File: config.mk
export PLATFORM = asap7
export DESIGN_NAME = conv_stream_driver
export DESIGN_NICKNAME = d
export VERILOG_FILES = /design/src/rtl/conv_drv_pkg.sv /design/src/rtl/conv_stream_driver_stream_tx.sv /design/src/rtl/conv_stream_driver.sv
export SDC_FILE = /design/constraint.sdc
export NUM_CORES = 2
export LEC_CHECK = 0
export BUFFER_PORTS_ARGS = -buffer_cell BUFx4_ASAP7_75t_R
export CELL_PAD_IN_SITES_DETAIL_PLACEMENT = 1
export CELL_PAD_IN_SITES_GLOBAL_PLACEMENT = 2
export CORE_MARGIN = 1.5
export CORE_UTILIZATION = 46
export CORNER = BC
export CTS_CLUSTER_DIAMETER = 10
export DETAILED_ROUTE_END_ITERATION = 16
export GPL_TIMING_DRIVEN = 0
export PLACE_DENSITY_LB_ADDON = 0.1
export SLEW_MARGIN = 5
export SYNTH_ARGS = -nofsm -noshare
export SYNTH_HDL_FRONTEND = slang
export SYNTH_SLANG_ARGS = --single-unit
File: constraint.sdc
# times in ps, capacitances in fF
create_clock -name clk -period 560 [get_ports clk]
set_clock_uncertainty 15 [all_clocks]
set_input_delay 28 -clock clk [delete_from_list [all_inputs] [get_ports clk]]
set_output_delay 28 -clock clk [all_outputs]
set_load 2 [all_outputs]
File: src/rtl/conv_drv_pkg.sv
// Shared types and helpers for the conv engine stream driver.
package conv_drv_pkg;

  typedef enum logic [1:0] {
    IDLE  = 2'd0,
    SEND  = 2'd1,
    DRAIN = 2'd2,
    DONE  = 2'd3
  } state_t;

  // Number of valid-mode convolution outputs for a given X/F length.
  function automatic int calc_y_size(input int x_size, input int f_size);
    return x_size - f_size + 1;
  endfunction

endpackage

File: src/rtl/conv_stream_driver_stream_tx.sv
// One outbound valid/ready stream: walks a local memory from element 0 to DEPTH-1.
module stream_tx #(
  parameter int WIDTH = 8,
  parameter int DEPTH = 128
) (
  input  logic                       clk,
  input  logic                       reset,
  input  logic                       launch,
  input  logic                       ready,
  output logic [$clog2(DEPTH)-1:0]   rd_addr,
  input  logic [WIDTH-1:0]           rd_data,
  output logic                       valid,
  output logic [WIDTH-1:0]           data,
  output logic                       complete
);

  localparam int IW = $clog2(DEPTH + 1);
  localparam int AW = $clog2(DEPTH);

  // idx counts elements already transferred; it is one wider than the
  // address so that reaching DEPTH is detectable without wrapping.
  logic [IW-1:0] idx;
  logic [IW-1:0] idx_next;

  assign idx_next = idx + 1'b1;
  assign rd_addr  = launch ? '0 : idx_next[AW-1:0];
  assign complete = (idx == IW'(DEPTH));

  // NOTE: sequential state uses non-blocking assignments so every register
  // samples pre-edge values, independent of statement order.
  always_ff @(posedge clk) begin
    if (reset) begin
      idx   <= '0;
      valid <= 1'b0;
      data  <= '0;
    end else if (launch) begin
      idx   <= '0;
      valid <= 1'b1;
      data  <= rd_data;
    end else if (valid && ready) begin
      idx <= idx_next;
      if (idx_next == IW'(DEPTH)) begin
        valid <= 1'b0;
      end else begin
        data <= rd_data;
      end
    end
  end

endmodule

File: src/rtl/conv_stream_driver.sv
// Stimulus/capture front end for the conv engine: streams F and X out, collects Y.
module conv_stream_driver
  import conv_drv_pkg::*;
#(
  parameter int  DATA_WIDTH_X = 8,
  parameter int  DATA_WIDTH_F = 8,
  parameter int  X_SIZE       = 128,
  parameter int  F_SIZE       = 32,
  parameter int  ACC_SIZE     = 21,
  localparam int Y_SIZE       = calc_y_size(X_SIZE, F_SIZE)
) (
  input  logic                          clk,
  input  logic                          reset,
  input  logic                          start,
  input  logic                          cfg_wr_en,
  input  logic                          cfg_sel,
  input  logic [$clog2(X_SIZE)-1:0]     cfg_addr,
  input  logic [DATA_WIDTH_X-1:0]       cfg_wr_data,
  output logic                          m_valid_x,
  output logic [DATA_WIDTH_X-1:0]       m_data_out_x,
  input  logic                          m_ready_x,
  output logic                          m_valid_f,
  output logic [DATA_WIDTH_F-1:0]       m_data_out_f,
  input  logic                          m_ready_f,
  input  logic                          s_valid_y,
  input  logic [ACC_SIZE-1:0]           s_data_in_y,
  output logic                          s_ready_y,
  input  logic                          y_hold,
  input  logic [$clog2(Y_SIZE)-1:0]     y_rd_addr,
  output logic [ACC_SIZE-1:0]           y_rd_data,
  output logic                          busy,
  output logic                          done,
  output logic [$clog2(Y_SIZE+1)-1:0]   y_count
);

  localparam int XAW = $clog2(X_SIZE);
  localparam int FAW = $clog2(F_SIZE);
  localparam int YAW = $clog2(Y_SIZE);
  localparam int YCW = $clog2(Y_SIZE + 1);

  state_t state;
  state_t state_next;

  logic [DATA_WIDTH_X-1:0] xmem [X_SIZE];
  logic [DATA_WIDTH_F-1:0] fmem [F_SIZE];
  logic [ACC_SIZE-1:0]     ybuf [Y_SIZE];

  logic           launch;
  logic           x_complete;
  logic           f_complete;
  logic           y_take;
  logic [XAW-1:0] x_rd_addr;
  logic [FAW-1:0] f_rd_addr;

  assign launch    = (state == IDLE) && start;
  assign busy      = (state == SEND) || (state == DRAIN);
  assign done      = (state == DONE);
  assign s_ready_y = busy && !y_hold && (y_count < YCW'(Y_SIZE));
  assign y_take    = s_valid_y && s_ready_y;
  assign y_rd_data = (int'(y_rd_addr) < Y_SIZE) ? ybuf[y_rd_addr] : '0;

  stream_tx #(.WIDTH(DATA_WIDTH_X), .DEPTH(X_SIZE)) u_tx_x (
    .clk      (clk),
    .reset    (reset),
    .launch   (launch),
    .ready    (m_ready_x),
    .rd_addr  (x_rd_addr),
    .rd_data  (xmem[x_rd_addr]),
    .valid    (m_valid_x),
    .data     (m_data_out_x),
    .complete (x_complete)
  );

  stream_tx #(.WIDTH(DATA_WIDTH_F), .DEPTH(F_SIZE)) u_tx_f (
    .clk      (clk),
    .reset    (reset),
    .launch   (launch),
    .ready    (m_ready_f),
    .rd_addr  (f_rd_addr),
    .rd_data  (fmem[f_rd_addr]),
    .valid    (m_valid_f),
    .data     (m_data_out_f),
    .complete (f_complete)
  );

  // NOTE: the memories carry no reset so they map onto plain RAM/LUT storage;
  // their contents are meaningful only after being written.
  always_ff @(posedge clk) begin
    if (cfg_wr_en && (state == IDLE)) begin
      if (!cfg_sel) begin
        xmem[cfg_addr] <= cfg_wr_data;
      end else if (int'(cfg_addr) < F_SIZE) begin
        fmem[cfg_addr[FAW-1:0]] <= cfg_wr_data[DATA_WIDTH_F-1:0];
      end
    end
    if (y_take) begin
      ybuf[y_count[YAW-1:0]] <= s_data_in_y;
    end
  end

  always_ff @(posedge clk) begin
    if (reset) begin
      state   <= IDLE;
      y_count <= '0;
    end else begin
      state <= state_next;
      if (launch) begin
        y_count <= '0;
      end else if (y_take) begin
        y_count <= y_count + 1'b1;
      end
    end
  end

  // NOTE: state_next gets its default before the case so no path leaves it
  // unassigned, which would otherwise infer a latch.
  always_comb begin
    state_next = state;
    case (state)
      IDLE:    if (start) state_next = SEND;
      SEND:    if (x_complete && f_complete) state_next = DRAIN;
      DRAIN:   if (y_count == YCW'(Y_SIZE)) state_next = DONE;
      DONE:    state_next = IDLE;
      default: state_next = IDLE;
    endcase
  end

endmodule

Yosys cells after proc, flatten, opt, wreduce, memory -nomap -nowiden:

Memory sizes are Yosys's and may differ from the RTL's.
Cells that the tools add are included.

* bits in registers: 41
* RAM bits: 3317
* input port bits: 52
* output and inout bits: 49
* logic and storage cells: 79
* memories kept: 3

Memories
* ybuf: depth 97, width 21, read ports 1, clocked after memory_dff 0, wr ports 1, line conv_stream_driver.sv:46 `logic [ACC_SIZE-1:0] ybuf [Y_SIZE];`
* xmem: depth 128, width 8, read ports 1, clocked after memory_dff 0, wr ports 1, line conv_stream_driver.sv:44 `logic [DATA_WIDTH_X-1:0] xmem [X_SIZE];`
* fmem: depth 32, width 8, read ports 1, clocked after memory_dff 0, wr ports 1, line conv_stream_driver.sv:45 `logic [DATA_WIDTH_F-1:0] fmem [F_SIZE];`

* add/sub/neg operators: 3
* $lt $le $gt $ge: 3
* eq/ne operators: 13
* multiplexer cells: 28
* reduce and logical (&&, ||, !) cells: 21

Operators by type and width (number)
* $mux 8: 6
* $mux 21: 1
* $eq 8x8->1 const B: 2
* $mux 1: 15
* $lt 7x7->1 const B: 2
* $eq 6x6->1 const B: 2
* $add 8x1->8 const B: 1
* $logic_and 1x1->1: 8
* $ne 2x1->1 const B: 4
* $pmux 2 s4: 1
* $reduce_and 2->1: 4
* $reduce_bool 2->1: 4
* $add 7x1->7 const B: 1
* $eq 7x7->1 const B: 1
* $lt 7x6->1 const B: 1
* $mux 7: 1
* $add 6x1->6 const B: 1
* $mux 2: 3
* $mux 5: 1
* $eq 2x2->1 const B: 2
* $reduce_and 3->1: 1
* $eq 2x1->1 const B: 1
* $logic_not 2->1: 1
* $ne 2x2->1 const B: 1
* 3 further kinds: 3

Depth between registers and ports, before layout:

* depth after elaboration: 7
* mapped depth: 13
* depth with buffers taken out: 8

Modules after synthesis:

From an unflattened synthesis, not the netlist that was laid out.

* cells, all modules: 17868
* area total of the unflattened synthesis: 2289.104 sq um

By module, submodules not included
* conv_stream_driver: instances 1, cells an instance 17658, area each 2262.656 sq um, sequential area each 969.862 sq um
* stream_tx at u_tx_x: instances 1, cells an instance 127, area each 15.732 sq um, sequential area each 4.957 sq um
* stream_tx at u_tx_f: instances 1, cells an instance 83, area each 10.716 sq um, sequential area each 4.374 sq um

Least setup slack after synthesis:

Ideal clock, no wire load.

* path type: input to output
* from: input port y_rd_addr[0]
* to: output port y_rd_data[19]
* arrival time: 270.9 ps
* data required time: 517.0 ps
* slack: 246.1 ps
* stages on the path: 12
* path buffers: 5
* path through: BUFx2 BUFx2 BUFx2 BUFx2 BUFx2 AND2x2 AO21x1 AOI211x1 OA33x2 OA21x2 AO21x1 OA21x2

* word-level cells in the longest chain between the ends: 2
* elaborated cells on any way between the ends: 3
* classes of those cells: order compare: 1; mux: 1; memory: 1

RTL lines
* start, declared: line conv_stream_driver.sv:29 `input logic [$clog2(Y_SIZE)-1:0] y_rd_addr,`
* $mem_v2 97x21 / $lt 7x7->1 (equally long branches)
* $mux 21 *: line conv_stream_driver.sv:60 `assign y_rd_data = (int'(y_rd_addr) < Y_SIZE) ? ybuf[y_rd_addr] : '0;`
* end, declared: line conv_stream_driver.sv:30 `output logic [ACC_SIZE-1:0] y_rd_data,`

Mark *: on every way between the ends. The rest lies on a longest branch, timed or not.

Worst setup path after layout:

* from: register state[0]
* to: register u_tx_f.data[6]

* word-level cells in the longest chain between the ends: 7
* elaborated cells on any way between the ends: 10
* classes of those cells: eq/ne: 1; mux: 4; reduce/logical: 4; memory: 1

RTL lines
* start, declared: line conv_stream_driver.sv:41 `state_t state;`
* start signal, assigned: line conv_stream_driver.sv:106 `state <= state_next;`
* $logic_not 2->1 *: line conv_stream_driver.sv:55 `assign launch = (state == IDLE) && start;`
* $logic_and 1x1->1 *: line conv_stream_driver.sv:55
* $mux 5: line conv_stream_driver_stream_tx.sv:26 `assign rd_addr = launch ? '0 : idx_next[AW-1:0];`
* $mem_v2 32x8
* $mux 8: line conv_stream_driver_stream_tx.sv:42 `if (idx_next == IW'(DEPTH)) begin`
* $mux 8: line conv_stream_driver_stream_tx.sv:40 `end else if (valid && ready) begin`
* $mux 8: line conv_stream_driver_stream_tx.sv:36 `end else if (launch) begin`
* end signal, assigned: line conv_stream_driver_stream_tx.sv:39 `data <= rd_data;`
* end signal, assigned: line conv_stream_driver_stream_tx.sv:45 `data <= rd_data;`
* end, declared: line conv_stream_driver_stream_tx.sv:13 `output logic [WIDTH-1:0] data,`

Mark *: on every way between the ends. The rest lies on a longest branch, timed or not. The select of a mux whose other input is x is not followed.
A chain may end at the register's enable or synchronous reset.

==> impl_metrics.json <==
{
  "status": "complete, no violations",
  "post-route-period-util_pct": 84.2,
  "max-cap-violations": 0,
  "vdd_drop_max_mv": 5.20,
  "arrival_ps": 558,
  "synth-warning-count": 1,
  "ant_nets": 0,
  "nets": 18250,
  "synth.area.top_cells": "DFFHQNx1 (43%), AO21x1 (15%), NOR2x1 (13%)",
  "ff2ff_path_depth": 11,
  "layout-drive-gt1-share_pct": 26.5,
  "clk_latency_ps": 112,
  "vias": 182381,
  "seqPwrFrac_pct": 44.5,
  "totalWireLength_um": 92800,
  "cts_buffer_depth": 4,
  "power_density_mw_per_mm2": 9040,
  "wl_per_cell_um": 4.85,
  "grt_pass1_vias": 149262,
  "p_sw_mw": 5.74,
  "cts_root_buf": "BUFx16f",
  "die_area_sq_mm": 0.00535,
  "synth_top_area_share_pct": 43.2,
  "synth_most_common_cell": "AO21x1",
  "nFillCells": 32075,
  "rows": 259,
  "drt-pass1-iter-count": 6,
  "hold_class": "register to register",
  "drtIter0Drc": 4972,
  "pwr-share-comb_pct": 13.2,
  "p_sw_share_pct": 26.1,
  "layout_min_cycle_time_ps": 471,
  "start_util_pct": 46.2,
  "portBuffers": 64,
  "die_y_um": 73.2,
  "endpoint": "u_tx_f.data[6]$_SDFFE_PP0P_",
  "async_flop_share_pct": 0,
  "grt_max_degree": 27,
  "place_hpwl_um": 67000,
  "cp-startpoint": "state[0]$_SDFFE_PP0P_",
  "synth_cells": 17561,
  "rsz0062_at_grt": "no",
  "grt.total_usage_pct": 19.7,
  "n_antenna_cell": 0,
  "start_kind": "register",
  "avgSynthCellArea_sq_um": 0.129,
  "synth.distinct_cells": 45,
  "crit_type": "register to register",
  "fin_util_pct": 49.7,
  "fmax_ghz": 2.12,
  "ys_dominant_reg_cell": "DFFHQNx1",
  "yosysSeqAreaShare_pct": 43.2,
  "hold_viol_final": 0,
  "ys_seq_elements": 3358,
  "slew_headroom_pct": 60.5,
  "end_kind": "register",
  "r2r-start": "state[0]$_SDFFE_PP0P_",
  "synth.net_count": 17613,
  "p_leak_nw": 1630,
  "slew_viol_final": 0,
  "path_max_fanout": 10,
  "r2r_setup_slack_ps": 89,
  "post-cts-setup-buffers": 0,
  "crit_required_ps": 646,
  "area_growth_pct": 7.66,
  "mappedNetlistArea_sq_mm": 0.00227,
  "cts_tree": "built",
  "cts_hold_buf": 377,
  "drc": 0,
  "setup_tns_ps": 0,
  "grt_first_pass_wirelength_um": 120000,
  "cts_max_level": 4,
  "yosysTopAreaCell": "DFFHQNx1",
  "cts_sinks": 3358,
  "synth_common_cells": "AO21x1 (3952), DFFHQNx1 (3358), NOR2x1 (3244), BUFx2 (1775), OA211x2 (933)",
  "ios": 101,
  "grt_overflow_total": 0,
  "clk_pin_slew_worst_paths_ps": 14,
  "worst_pin_slew_ps": 126,
  "cts_buffers": 194,
  "die_width_um": 73.2,
  "cts_resized": 0,
  "p_clk_share_pct": 42.3,
  "viasPerCell": 9.53,
  "setup_viol": 0,
  "regToRegEndpoint": "u_tx_f.data[6]$_SDFFE_PP0P_",
  "place.gp.congestion": 0.753,
  "core_sq_mm": 0.00491,
  "internal_power_mw": 16.3
}
==> routing by layer <==
layer	wire length, um	vias to the layer above	GRT usage (%)
M3	44500	14533	40.6
M2	31100	104373	41.6
M7	33	-	0.0378
M5	5440	143	6.91
M6	162	26	0.0171
M4	11500	2291	6.90
M1	-	61015	-
==> registers in the layout, summed over array words and instances (netlist names) <==
signal and count:
u_tx_f.valid 1, xmem 1024, u_tx_f.data 8, state 2, u_tx_x.valid 1, u_tx_x.idx 8
y_count 7, u_tx_x.data 8, ybuf 2037, fmem 256, u_tx_f.idx 6
==> cells in the final DEF (no fill, tap or decap), types with 43 or more instances in the layout <==
cell / count
AND2x2: 509
OA211x2: 933
BUFx4: 64
BUFx24: 197
OA21x2: 224
NOR2x1: 3244
BUFx2: 2167
AND3x1: 663
INVx1: 490
AOI211x1: 232
OR4x1: 141
OR3x1: 197
DFFHQNx1: 3358
AO21x1: 3952
AO221x1: 335
OAI21x1: 98
OR2x2: 388
BUFx3: 116
NAND2x1: 643
AO33x2: 43
==> logic make-up after synthesis <==
group                  after synthesis  share of synthesized area (%)
flip-flops                        3358                           43.2
AND/OR/NAND/NOR                   5846                           22.8
XOR/XNOR                            18                          0.127
AO/OA/AOI/OAI                     5938                           26.5
buffers and inverters             2401                           7.30
==> power by group through the flow <==
stage	Sequential, mW	Combinational [mW]	Clock, mW
detailed placement	10.1	2.71	0
CTS	9.82	2.80	9.27
floorplan	10.1	1.93	0
finish	9.81	2.90	9.32
global route	9.81	2.90	9.53
global placement	10.1	2.70	0
==> worst max-delay path, cell delays in order (launching register included) <==
cell	delay (ps)
DFFHQNx1	37
BUFx4f	19
NAND3x1	22
BUFx2	38
BUFx2	39
BUFx2	47
BUFx2	43
BUFx2	43
OAI21x1	31
BUFx2	35
AND3x1	21
OA21x2	19
==> how the worst min path moves through the flow <==
stage	from	end	slack [ps]	cells past startpoint
4_1_cts	s_data_in_y[2]	ybuf[58][2]$_DFFE_PP_	0.2	7
6_report	fmem[31][3]$_DFFE_PP_	fmem[31][3]$_DFFE_PP_	30	2
5_1_grt	s_data_in_y[2]	ybuf[31][2]$_DFFE_PP_	20	7
3_3_place_gp	fmem[0][5]$_DFFE_PP_	fmem[0][5]$_DFFE_PP_	29	2
3_5_place_dp	fmem[31][3]$_DFFE_PP_	fmem[31][3]$_DFFE_PP_	29	2
2_1_floorplan	m_ready_f	u_tx_f.valid$_SDFFE_PP0P_	23	2
==> final cells by class <==
class,instances,area [sq um],share of cell area (%)
tap,779,22.7,0.932
timing repair buffer,441,34.0,1.39
inverter,490,21.4,0.879
clock inverter,76,14.6,0.600
clock buffer,282,102,4.19
multi-input combinational,11802,1120,46.0
sequential,3358,979,40.2
buffer,1911,144,5.90
==> per-stage QoR <==
stage	worst slack [ps]	hold WS [ps]	cell area, sq um	instances	power, mW
floorplan	246	22.9	2270	17561	12.0
global placement	107	29.1	2290	18404	12.8
detailed placement	108	29.2	2290	18404	12.8
CTS	107	0.217	2440	19139	21.9
global route	98.4	20.1	2440	19139	22.2
finish	88.6	29.7	2440	19139	22.0
Note: power is estimated with default switching activity, not from simulation.
